## config.mk

```make
export PLATFORM = asap7
export DESIGN_NAME = flag_event_queue
export DESIGN_NICKNAME = d
export VERILOG_FILES = /design/src/rtl/flag_sync_pkg.sv /design/src/rtl/flag_event_queue.sv
export SDC_FILE = /design/constraint.sdc
export NUM_CORES = 1
export LEC_CHECK = 0
export ABC_AREA = 0
export BUFFER_PORTS_ARGS = -buffer_cell BUFx2_ASAP7_75t_R
export CAP_MARGIN = 20
export CORE_AREA = 1 1 5.1 5.3
export CORNER = WC
export DETAILED_ROUTE_END_ITERATION = 10
export DIE_AREA = 0 0 6.1 6.3
export PLACE_DENSITY = 0.76
export SYNTH_ARGS = -nofsm -noshare
export SYNTH_HDL_FRONTEND = slang
export SYNTH_SLANG_ARGS = --single-unit
```

## constraint.sdc

```tcl
# times in ps, capacitances in fF
create_clock -name clock_domain_2 -period 540 [get_ports clock_domain_2]
set_input_delay 108 -clock clock_domain_2 [delete_from_list [all_inputs] [get_ports clock_domain_2]]
set_output_delay 108 -clock clock_domain_2 [all_outputs]
set_load 3 [all_outputs]
```

## src/rtl/flag_sync_pkg.sv

```systemverilog
// Shared types for the clock-domain-2 flag event queue.
package flag_sync_pkg;

    typedef enum logic [1:0] {
        ST_IDLE,
        ST_ISSUE,
        ST_HOLDOFF
    } flag_queue_state_t;

endpackage

```

## src/rtl/flag_event_queue.sv

```systemverilog
// Counts single-cycle flag pulses and re-issues them one at a time on a valid/ready
// handshake, with a saturating pending counter, sticky overflow and optional hold-off gap.
module flag_event_queue
    import flag_sync_pkg::*;
#(
    parameter int unsigned COUNT_WIDTH    = 4,
    parameter int unsigned HOLDOFF_CYCLES = 0
) (
    input  logic                   clock_domain_2,
    input  logic                   reset_n,
    input  logic                   flag_domain_2,
    output logic                   event_valid,
    input  logic                   event_ready,
    output logic [COUNT_WIDTH-1:0] pending_count,
    output logic                   overflow,
    input  logic                   clear_overflow,
    output logic                   busy
);

    localparam int unsigned TIMER_WIDTH =
        (HOLDOFF_CYCLES > 0) ? $clog2(HOLDOFF_CYCLES + 1) : 1;
    localparam logic [COUNT_WIDTH-1:0] COUNT_MAX = {COUNT_WIDTH{1'b1}};
    localparam logic [TIMER_WIDTH-1:0] TIMER_LOAD =
        TIMER_WIDTH'((HOLDOFF_CYCLES > 0) ? HOLDOFF_CYCLES - 1 : 0);

    flag_queue_state_t       state_q, state_d;
    logic [COUNT_WIDTH-1:0]  count_q, count_d;
    logic [TIMER_WIDTH-1:0]  timer_q, timer_d;
    logic                    overflow_q, overflow_d;
    logic                    handshake;
    logic                    drop;

    assign event_valid   = (state_q == ST_ISSUE);
    assign handshake     = event_valid & event_ready;
    assign pending_count = count_q;
    assign overflow      = overflow_q;
    assign busy          = (state_q != ST_IDLE) || (count_q != '0);

    always_comb begin
        count_d    = count_q;
        drop       = 1'b0;
        state_d    = state_q;
        timer_d    = timer_q;
        overflow_d = overflow_q;

        // Simultaneous inc and dec leaves the count unchanged, so a saturated
        // queue reuses the freed slot without flagging overflow.
        if (flag_domain_2 && !handshake) begin
            if (count_q == COUNT_MAX) begin
                drop = 1'b1;
            end else begin
                count_d = count_q + 1'b1;
            end
        end else if (!flag_domain_2 && handshake) begin
            count_d = count_q - 1'b1;
        end

        if (drop) begin
            overflow_d = 1'b1;
        end else if (clear_overflow) begin
            overflow_d = 1'b0;
        end

        unique case (state_q)
            ST_IDLE: begin
                if (count_d != '0) state_d = ST_ISSUE;
            end
            ST_ISSUE: begin
                if (handshake) begin
                    if (HOLDOFF_CYCLES > 0) begin
                        state_d = ST_HOLDOFF;
                        timer_d = TIMER_LOAD;
                    end else if (count_d == '0) begin
                        state_d = ST_IDLE;
                    end
                end
            end
            ST_HOLDOFF: begin
                if (timer_q == '0) begin
                    state_d = (count_d != '0) ? ST_ISSUE : ST_IDLE;
                end else begin
                    timer_d = timer_q - 1'b1;
                end
            end
            default: state_d = ST_IDLE;
        endcase
    end

    always_ff @(posedge clock_domain_2 or negedge reset_n) begin
        if (!reset_n) begin
            state_q    <= ST_IDLE;
            count_q    <= '0;
            timer_q    <= '0;
            overflow_q <= 1'b0;
        end else begin
            state_q    <= state_d;
            count_q    <= count_d;
            timer_q    <= timer_d;
            overflow_q <= overflow_d;
        end
    end

endmodule

```

Yosys cells after proc, flatten, opt, wreduce, memory -nomap -nowiden
Index checks and enable logic that the tools add are counted.
- flip-flop bits (word level): 8
- bits of input ports: 5
- word-level logic and storage cells: 41
- output and inout bits: 7
- equal/unequal tests: 7
- $add $sub $neg: 3
- multiplexer cells: 14
- bitwise gates (word level): 1
- reductions and logical operators: 12
- operator list (cell ; number):
    4-bit two-way mux ; 3
    2-bit two-way mux ; 4
    4-bit nonzero test ; 2
    1-bit two-way mux ; 6
    2-bit one-hot mux with 3 select lines ; 1
    4-bit by 1-bit adder with 4-bit output, second input constant ; 1
    4-bit == test, second input constant ; 1
    4-bit logical NOT ; 1
    2-bit by 1-bit inequality test with 1-bit output, second input constant ; 2
    2-bit inequality test, second input constant ; 2
    4-bit AND reduction ; 1
    2-bit nonzero test ; 2
    4-bit by 1-bit subtractor with 4-bit output, second input constant ; 1
    2-bit by 1-bit == test with 1-bit output, second input constant ; 1
    2-bit == test, second input constant ; 1
    1-bit logical AND ; 2
    1-bit logical NOT ; 2
    2-bit logical NOT ; 1
    1-bit AND ; 1
    1-bit logical OR ; 1
    1-bit subtractor, second input constant ; 1

Logic depth before layout (Yosys ltp)
Gate-level depths: netlist of run 1.
- depth in word-level cells: 9
- depth in mapped cells: 6

Worst setup path before layout of run 1
OpenSTA, ideal clock, no wires.
- path kind: reg-to-reg
- from: reg state_q[0]
- to: reg state_q[0]
- stages on the path, launching flop included: 5
- library setup time: 14.2 ps
- clock period less this slack: 401.5 ps
- required time: 525.8 ps
- setup slack: 138.5 ps
- data arrival time: 387.3 ps
- cells stage by stage: DFFASRHQNx1 -> OR3x1 -> OR3x4 -> OA211x2 -> OR4x2
- cells in the longest elaborated chain, start to end: 9
- ends and longest elaborated chain (what ; line ; source):
    start: declaration ; flag_event_queue.sv:26 ; flag_queue_state_t state_q, state_d;
    start signal: assignment ; flag_event_queue.sv:96 ; state_q <= state_d;
    2-bit by 1-bit == test with 1-bit output ; flag_event_queue.sv:33, flag_event_queue.sv:64 ;
    1-bit AND ; flag_event_queue.sv:34 ; assign handshake = event_valid & event_ready;
    1-bit logical AND / 1-bit logical NOT (equally long branches) ; flag_event_queue.sv:54, flag_event_queue.sv:48 ;
    4-bit two-way mux / 1-bit logical AND (equally long branches) ; flag_event_queue.sv:54, flag_event_queue.sv:48 ;
    4-bit two-way mux ; flag_event_queue.sv:48 ; if (flag_domain_2 && !handshake) begin
    4-bit nonzero test ; flag_event_queue.sv:66, flag_event_queue.sv:80 ;
    1-bit two-way mux ; flag_event_queue.sv:80 ; state_d = (count_d != '0) ? ST_ISSUE : ST_IDLE;
    2-bit two-way mux ; flag_event_queue.sv:79 ; if (timer_q == '0) begin
    2-bit one-hot mux with 3 select lines ; flag_event_queue.sv:64 ; unique case (state_q)
Parallel ways exist; a longest one is shown, timed or not. The select of a mux whose other input is x is not followed.
A chain may end at the register's enable or synchronous reset.

Final worst setup path of run 1
- from: reg count_q[0] (netlist: pending_count[0])
- to: out busy
- cells in the longest elaborated chain, start to end: 2
- ends and longest elaborated chain (what ; line ; source):
    start: declaration ; flag_event_queue.sv:27 ; logic [COUNT_WIDTH-1:0] count_q, count_d;
    start signal: assignment ; flag_event_queue.sv:97 ; count_q <= count_d;
    4-bit nonzero test ; flag_event_queue.sv:37 ; assign busy = (state_q != ST_IDLE) || (count_q != '0);
    1-bit logical OR ; flag_event_queue.sv:37 ;
    end: declaration ; flag_event_queue.sv:17 ; output logic busy
No other way between the ends.

==> results of run 1 <==
sequential cells by signal, indices dropped and copies added (netlist names):
| signal | flops |
|---|---|
| pending_count | 4 |
| state_q | 1 |
| overflow | 1 |
stage by stage:
step	utilization [%]	hold WS (ps)
2_1_floorplan	-	79.5
3_3_place_gp	51.0	81.5
3_5_place_dp	51.0	82.8
4_1_cts	52.4	50.7
5_1_grt	52.4	51.0
6_report	52.4	50.2
worst max-delay path by stage:
stage                     start    endpoint  slack (ps)
3_5_place_dp        event_ready  state_q[0]         110
5_1_grt        pending_count[0]        busy          84
3_3_place_gp        event_ready  state_q[0]         112
4_1_cts        pending_count[0]        busy          93
6_report       pending_count[0]        busy          93
2_1_floorplan        state_q[0]  state_q[0]         139
cells in the mapped netlist:
cell type,n,share of area (%)
INVx2,4,3.3
OA211x2,3,4.9
NOR2x1,4,4.9
BUFx3,1,1.2
DFFASRHQNx1,6,32
BUFx12f,1,3.7
OR3x1,2,2.4
XNOR2x2,1,2.2
INVx3,1,1.0
AND4x2,1,1.6
OA21x2,1,1.4
TIEHIx1,1,0.61
OR4x1,3,4.3
OR5x2,1,1.8
AND3x2,1,1.4
INVx8,1,2.0
OAI22x1,1,2.0
OR3x4,1,1.8
OR2x2,1,1.2
OR4x2,1,1.6
NAND2x1,4,4.9
BUFx16f,1,4.5
AOI211x1,1,2.4
AND3x1,3,3.7
INVx1,2,1.2
OAI21x1,1,1.6
AO21x1,3,3.7
AO222x2,1,2.4
kinds of logic after synthesis:
| group | Yosys count | share of synthesized area, % |
|---|---|---|
| xor gates and xnor gates | 1 | 2.24 |
| DFF | 6 | 31.8 |
| other | 1 | 0.612 |
| and+or+nand+nor | 22 | 29.8 |
| AOI/OAI and AO/OA | 11 | 18.6 |
| buffers and inverters | 11 | 16.9 |
placed cells by master, fill, tap and decap left out:
master | Yosys | layout
BUFx2 | 0 | 14
DFFASRHQNx1 | 6 | 6
TIEHIx1 | 1 | 6
INVx2 | 4 | 4
NAND2x1 | 4 | 4
NOR2x1 | 4 | 4
AO21x1 | 3 | 3
AND3x1 | 3 | 3
OR4x1 | 3 | 3
OA211x2 | 3 | 3
INVx1 | 2 | 2
OR3x1 | 2 | 2
INVx8 | 1 | 1
INVx3 | 1 | 1
OAI22x1 | 1 | 1
AOI211x1 | 1 | 1
OR5x2 | 1 | 1
OA21x2 | 1 | 1
XNOR2x2 | 1 | 1
AND3x2 | 1 | 1
OR2x2 | 1 | 1
AND4x2 | 1 | 1
AO222x2 | 1 | 1
OR3x4 | 1 | 1
OR4x2 | 1 | 1
OAI21x1 | 1 | 1
area by class of cell:
| cell class | instances | share of cell area, % |
|---|---|---|
| Clock buffer | 3 | 2.55 |
| Inverter | 8 | 6.28 |
| Multi-Input combinational cell | 34 | 42.1 |
| Sequential cell | 6 | 26.5 |
| Tap cell | 30 | 10.2 |
| Tie cell | 6 | 3.06 |
| Timing Repair Buffer | 11 | 9.34 |
critical path, cell delays in order (launching register included):
cell and delay [ps]:
DFFASRHQNx1 148, AND4x2 84, NAND2x1 15, BUFx2 39
report_power, final:
part	switching, µW	leakage, µW	internal [µW]
logic	15.1	0.0621	14.2
registers	7.55	0.0154	14.3
clock network	3.32	0.00283	4.36
total	25.9	0.0803	32.8
routing by layer:
| metal | wire length, µm | up-vias | part of all wire (%) | GRT usage (%) |
|---|---|---|---|---|
| M2 | 36 | 284 | 31 | 8.69 |
| M1 | - | 209 | - | - |
| M7 | 0 | - | 0 | 0 |
| M4 | 10 | 13 | 8.7 | 0.917 |
| M3 | 59 | 37 | 51 | 8.14 |
| M6 | 0 | 0 | 0 | 0 |
| M5 | 8 | 0 | 7.0 | 2.94 |
==> impl_metrics.yaml, run 1 <==
place:
  pre_cts_ws_ps: 110
  portBuffers: 11
  placed_area_um2: 8.37
  gp_congestion: 0.475
  placed_cells: 95
  dpl.hpwl_um: 97.4
power:
  total_power_uw: 58.8
  peakVddDrop_v: 0.00121
  p_leak_uw: 0.0803
  powerDensity_nw_per_um2: 6850
clock_network:
  postCtsSetupRepairBufs: 0
  cts_inserted_buffers: 3
  ctsResizeCount: 0
  path_clk_slew_ps: 17
  cts_tree: "built"
  hold_buffers: 0
  clock_latency_ps: 52
  cts-root-buf: "BUFx2"
  cts.htree.levels: 1
  cts_sinks: 6
  clk_path_buf_depth: 2
grt:
  grt.overflow.total: 0
  grt.total_usage_pct: 4.22
  grt_pass1_vias: 529
  grt_pass1_wl_um: 204
  grt_max_degree: 10
detailed_routing:
  drt_iter0_markers: 19
  vias: 543
  wl_per_cell_um: 1.17
  wl_um: 115
  avgViaCountPerCell: 5.54
  drtAntennaViolNets: 0
  dr.pass1.iters: 2
  drc: 0
setup_path:
  worstPathArrival_ps: 339
  regToRegSetupSlack_ps: 120
  path_class: "reg2out"
  critPathMaxFanout: 9
  crit_path_start_kind: "flop"
  reg2reg_depth: 5
  critPathRequiredTime_ps: 432
  worstSetupEndpointType: "primary output"
  reg2reg_to: "state_q[0]"
  r2r-start: "pending_count[0]"
floorplan:
  coreArea_um2: 16.4
  floorplan.die_area_um2: 38.4
  die_w_um: 6.10
  ios: 12
  rows: 15
  start_util_pct: 43.6
  die_y_um: 6.30
logic_synthesis:
  yosysWarnings: 1
  netlist_area_um2: 7.14
  synth_seq_cells: 6
  netlist_instances: 52
  synth_cell_types: 28
  synth_area_per_cell_um2: 0.137
  ys_seq_area_share_pct: 31.8
worst_hold_path:
  hp-class: "in2async"
finish:
  syn_to_final_growth_pct: 20.2
  fill_cells: 111
  multi_input_area_um2: 3.62
  design_area_um2: 8.59
  seq_area_um2: 2.27
  num_antenna_cells: 0
  fin_cells: 98
  drive_gt1_share_pct: 47.1
  finalNetCount: 75
sta:
  fin_ws_ps: 93.1
  post-route-min-period_ps: 447
  finalHoldViolCount: 0
  rsz0062_at_grt: "false"
  fin_skew_ps: 2.30
  finalCritPeriodShare_pct: 82.8
  tns_ps: 0
  worst_pin_slew_ps: 156
  setup_viol: 0
  slew_violations: 0
  slew-limit-headroom_pct: 51.3
  max_freq_mhz: 2240
run_status:
  status: "finished, final reports clean"
run:
  drv_cap: 0
(Power assumes the default switching activity.)
==> inputs of run 2 (changes only) <==
--- a/config.mk
+++ b/config.mk
@@ -12,7 +12,7 @@
 export CORNER = WC
 export DETAILED_ROUTE_END_ITERATION = 10
 export DIE_AREA = 0 0 6.1 6.3
-export PLACE_DENSITY = 0.76
+export PLACE_DENSITY = 0.79
 export SYNTH_ARGS = -nofsm -noshare
 export SYNTH_HDL_FRONTEND = slang
 export SYNTH_SLANG_ARGS = --single-unit
==> constraint.sdc (replaced) <==
# times in ps, capacitances in fF
create_clock -name clock_domain_2 -period 410 [get_ports clock_domain_2]
set_input_delay 82 -clock clock_domain_2 [delete_from_list [all_inputs] [get_ports clock_domain_2]]
set_output_delay 82 -clock clock_domain_2 [all_outputs]
set_load 3 [all_outputs]
==> impl_metrics.yaml, run 2 (same netlist as run 1, synthesis figures left out) <==
run_status:
  status: "finished, final reports clean"
detailed_routing:
  dr.pass1.iters: 2
  wl_m3_um: 75
  wl_um: 144
  drtAntennaViolNets: 0
  vias: 613
  drt_iter0_markers: 12
  wl_m4_um: 14
  avgViaCountPerCell: 5.73
  drc: 0
  wl_per_cell_um: 1.35
  m2_length_um: 47
clock_network:
  cts-root-buf: "BUFx2"
  clk_path_buf_depth: 2
  cts_tree: "built"
  cts.htree.levels: 1
  cts_sinks: 6
  path_clk_slew_ps: 21
  cts_inserted_buffers: 3
  clock_latency_ps: 53
finish:
  num_antenna_cells: 0
  finalNetCount: 84
  fill_cells: 92
  most-common-layout-cells: "BUFx2, DFFASRHQNx1, TIEHIx1"
  syn_to_final_growth_pct: 29.4
  mostFrequentLayoutCell: "BUFx2"
  fin_cells: 107
  final_util_pct: 56.4
  largest_reg_flops: 4
  drive_gt1_share_pct: 53.2
setup_path:
  crit_path_start_kind: "flop"
  crit_chain: "INVx3, AO21x1, BUFx2, NAND2x1, OA211x2, OR4x2"
  max_stage_delay_ps: 131
  path_class: "reg2reg"
  worstSetupEndpointType: "flop"
  critPathMaxFanout: 7
  worstPathArrival_ps: 447
  crit_slowest_cell: "DFFASRHQNx1"
  critPathRequiredTime_ps: 457
power:
  total_power_uw: 84.5
  p_leak_uw: 0.0905
  powerDensity_nw_per_um2: 9140
  peakVddDrop_v: 0.00183
grt:
  grt.overflow.total: 0
  grt_max_degree: 9
  grt.total_usage_pct: 4.78
  grt_pass1_vias: 578
  grt_pass1_wl_um: 221
floorplan:
  coreArea_um2: 16.4
  rows: 15
  ios: 12
  die_y_um: 6.30
  die_w_um: 6.10
  floorplan.die_area_um2: 38.4
  start_util_pct: 43.6
sta:
  tns_ps: 0
  post-route-min-period_ps: 400
  finalCritPeriodShare_pct: 97.6
  fin_skew_ps: 3.77
  slew-limit-headroom_pct: 64.5
  worst_pin_slew_ps: 114
  setup_viol: 0
  finalHoldViolCount: 0
  rsz0062_at_grt: "false"
  slew_violations: 0
  max_freq_mhz: 2500
place:
  gp_congestion: 0.464
  placed_cells: 101
  dpl.hpwl_um: 115
  portBuffers: 11
run:
  drv_cap: 0
worst_hold_path:
  hp-class: "in2async"
==> run 2: changes by cell type in the layout (fill, tap and decap cells not counted), sizes merged <==
cell,change
BUF,+9
==> run 2: worst max-delay path: cells and delay by family (launching register included) <==
family,cells,cell delay (ps)
buf+inv,2,70
simple gates,2,88
flops,1,131
compound gates,2,103
==> run 2: per-stage QoR <==
stage	setup slack (ps)	area (µm²)	hold WS, ps
floorplan	8.53	7.36	53.8
global placement	15.3	8.81	80.8
detailed placement	10.1	8.81	80.9
CTS	4.89	9.10	24.7
global route	5.27	9.24	24.3
finish	9.92	9.24	23.3
==> run 2: cell type report <==
cell class                 instances  area (µm²)  area share, %
multi-input combinational         34        3.62           39.1
tap                               30       0.875           9.46
inverter                           8       0.539           5.84
timing repair buffer              20        1.46           15.8
clock buffer                       3       0.219           2.37
sequential                         6        2.27           24.6
tie                                6       0.262           2.84
==> run 2: worst paths after layout <==
| check | from | end | slack (ps) | cells past startpoint |
|---|---|---|---|---|
| max reg2reg | state_q[0] | state_q[0] | 10 | 6 |
| min in group clock_domain_2 | clear_overflow | overflow | 42 | 2 |
| max in group asynchronous | reset_n | pending_count[1] | 370 | 1 |
| max | state_q[0] | state_q[0] | 10 | 6 |
| min | reset_n | pending_count[2] | 23 | 1 |
| min reg2reg | overflow | overflow | 83 | 1 |
==> run 2: where the power goes <==
| group | total [µW] | internal [µW] | leakage [µW] | switching (µW) |
|---|---|---|---|---|
| Combinational | 49.4 | 23.1 | 0.0722 | 26.3 |
| Sequential | 24.4 | 18.7 | 0.0154 | 5.62 |
| Clock | 10.7 | 5.77 | 0.00283 | 4.91 |
==> run 2: layer usage <==
layer | up-vias | GRT usage (%) | part of all wire [%]
M6 | 0 | 0 | 0
M1 | 227 | - | -
M7 | - | 0 | 0
M4 | 15 | 1.72 | 9.7
M3 | 47 | 10.5 | 52
M2 | 324 | 7.99 | 33
M5 | 0 | 2.94 | 4.9
==> run 2: timing repair <==
| item | in CTS | in global routing |
|---|---|---|
| setup buffers | 1 | 2 |
| gates resized for setup | 0 | 0 |
| hold buffers | 0 | 0 |
| endpoints found under the setup margin | 1 | 1 |
==> inputs of run 3 (changes only) <==
--- a/config.mk
+++ b/config.mk
@@ -8,11 +8,10 @@
 export ABC_AREA = 0
 export BUFFER_PORTS_ARGS = -buffer_cell BUFx2_ASAP7_75t_R
 export CAP_MARGIN = 20
-export CORE_AREA = 1 1 5.1 5.3
+export CORE_UTILIZATION = 35
 export CORNER = WC
 export DETAILED_ROUTE_END_ITERATION = 10
-export DIE_AREA = 0 0 6.1 6.3
-export PLACE_DENSITY = 0.79
+export PLACE_DENSITY = 0.68
 export SYNTH_ARGS = -nofsm -noshare
 export SYNTH_HDL_FRONTEND = slang
 export SYNTH_SLANG_ARGS = --single-unit
==> impl_metrics.yaml, run 3 (same netlist as run 1, synthesis figures left out) <==
place:
  portBuffers: 11
  gp_congestion: 0.490
  placed_area_um2: 8.86
  dpl.hpwl_um: 108
  placed_cells: 102
detailed_routing:
  drc: 0
  avgViaCountPerCell: 5.43
  wl_um: 133
  drt_iter0_markers: 10
  vias: 570
  drtAntennaViolNets: 0
  wl_per_cell_um: 1.27
  dr.pass1.iters: 2
sta:
  slew-limit-headroom_pct: 64.8
  post-route-min-period_ps: 394
  slew_violations: 0
  fin_skew_ps: 2.74
  worst_pin_slew_ps: 113
  max_freq_mhz: 2530
  rsz0062_at_grt: "false"
  setup_viol: 0
  finalHoldViolCount: 0
  tns_ps: 0
  finalCritPeriodShare_pct: 96.2
finish:
  seq_area_um2: 2.27
  finalNetCount: 80
  multi_input_area_um2: 3.62
  largest_reg_flops: 4
  syn_to_final_growth_pct: 27.1
  most-common-layout-cells: "BUFx2, DFFASRHQNx1, TIEHIx1"
  fin_cells: 105
  mostFrequentLayoutCell: "BUFx2"
  fill_cells: 109
  num_antenna_cells: 0
  drive_gt1_share_pct: 50.7
  final_util_pct: 46.9
  design_area_um2: 9.08
clock_network:
  cts_inserted_buffers: 3
  cts_tree: "built"
  postCtsSetupRepairBufs: 0
  cts.htree.levels: 1
  clk_path_buf_depth: 2
  ctsResizeCount: 0
  path_clk_slew_ps: 20
  cts-root-buf: "BUFx2"
  hold_buffers: 0
  clock_latency_ps: 53
  cts_sinks: 6
power:
  powerDensity_nw_per_um2: 8970
  peakVddDrop_v: 0.00230
  p_leak_uw: 0.0886
setup_path:
  crit_chain: "OR3x1, OR3x4, OA211x2, OR4x2"
  worstPathArrival_ps: 441
  critPathRequiredTime_ps: 456
  crit_path_start_kind: "flop"
  cpLargestDelayFamily: "simple AND/OR/NAND/NOR gates"
  critPathMaxFanout: 6
  regToRegSetupSlack_ps: 16
  worstSetupEndpointType: "flop"
  crit_slowest_cell: "DFFASRHQNx1"
  max_stage_delay_ps: 126
  worst-path-buf-inv: 0
  path_class: "reg2reg"
grt:
  grt_pass1_vias: 547
  grt.overflow.total: 0
  grt.total_usage_pct: 4.21
  grt_pass1_wl_um: 222
  grt_max_degree: 10
worst_hold_path:
  hp-class: "in2async"
run:
  drv_cap: 0
floorplan:
  coreArea_um2: 19.4
  die_w_um: 6.52
  rows: 16
  floorplan.die_area_um2: 42.5
  start_util_pct: 36.9
  die_y_um: 6.52
  ios: 12
run_status:
  status: "finished, final reports clean"
run 3: changes by cell type in the layout (fill, tap and decap cells not counted), sizes merged:
| cell | delta |
|---|---|
| BUF | -4 |
run 3: layout make-up:
cell class                 count  area share (%)
multi-input combinational     34            39.8
clock buffer                   3            2.41
sequential                     6            25.0
tie                            6            2.89
timing repair buffer          16            13.6
tap                           32            10.3
inverter                       8            5.94
run 3: through the flow:
stage / worst slack, ps / hold WS, ps / power, µW
finish: 15.5 / 23.3 / 81.5
global route: 8.74 / 22.1 / 84.3
detailed placement: 16.4 / 81.0 / 70.8
global placement: 19.8 / 80.9 / 70.8
floorplan: 8.53 / 53.8 / 70.5
CTS: 16.2 / 23.8 / 81.5
run 3: routing by layer:
metal,track usage (%),wire length [µm],vias to the layer above,share of wire [%]
M1,-,-,219,-
M2,8.70,51,307,38
M3,7.67,62,33,47
M4,2.20,12,11,9.0
M5,2.25,7,0,5.3
M6,0,0,0,0
M7,0,0,-,0
run 3: path summary, 6_finish.rpt:
check	startpoint	end	cells past startpoint
max	state_q[0]	state_q[0]	4
max in group asynchronous	reset_n	pending_count[3]	1
min reg2reg	overflow	overflow	1
min	reset_n	pending_count[0]	1
min in group clock_domain_2	clear_overflow	overflow	2
max reg2reg	state_q[0]	state_q[0]	4
run 3: power by group:
group          leakage [µW]  total (µW)  internal (µW)  switching [µW]
Sequential           0.0154        25.3           18.7            6.52
Combinational        0.0703        45.5           21.1            24.4
Clock               0.00283        10.7           5.77            4.90
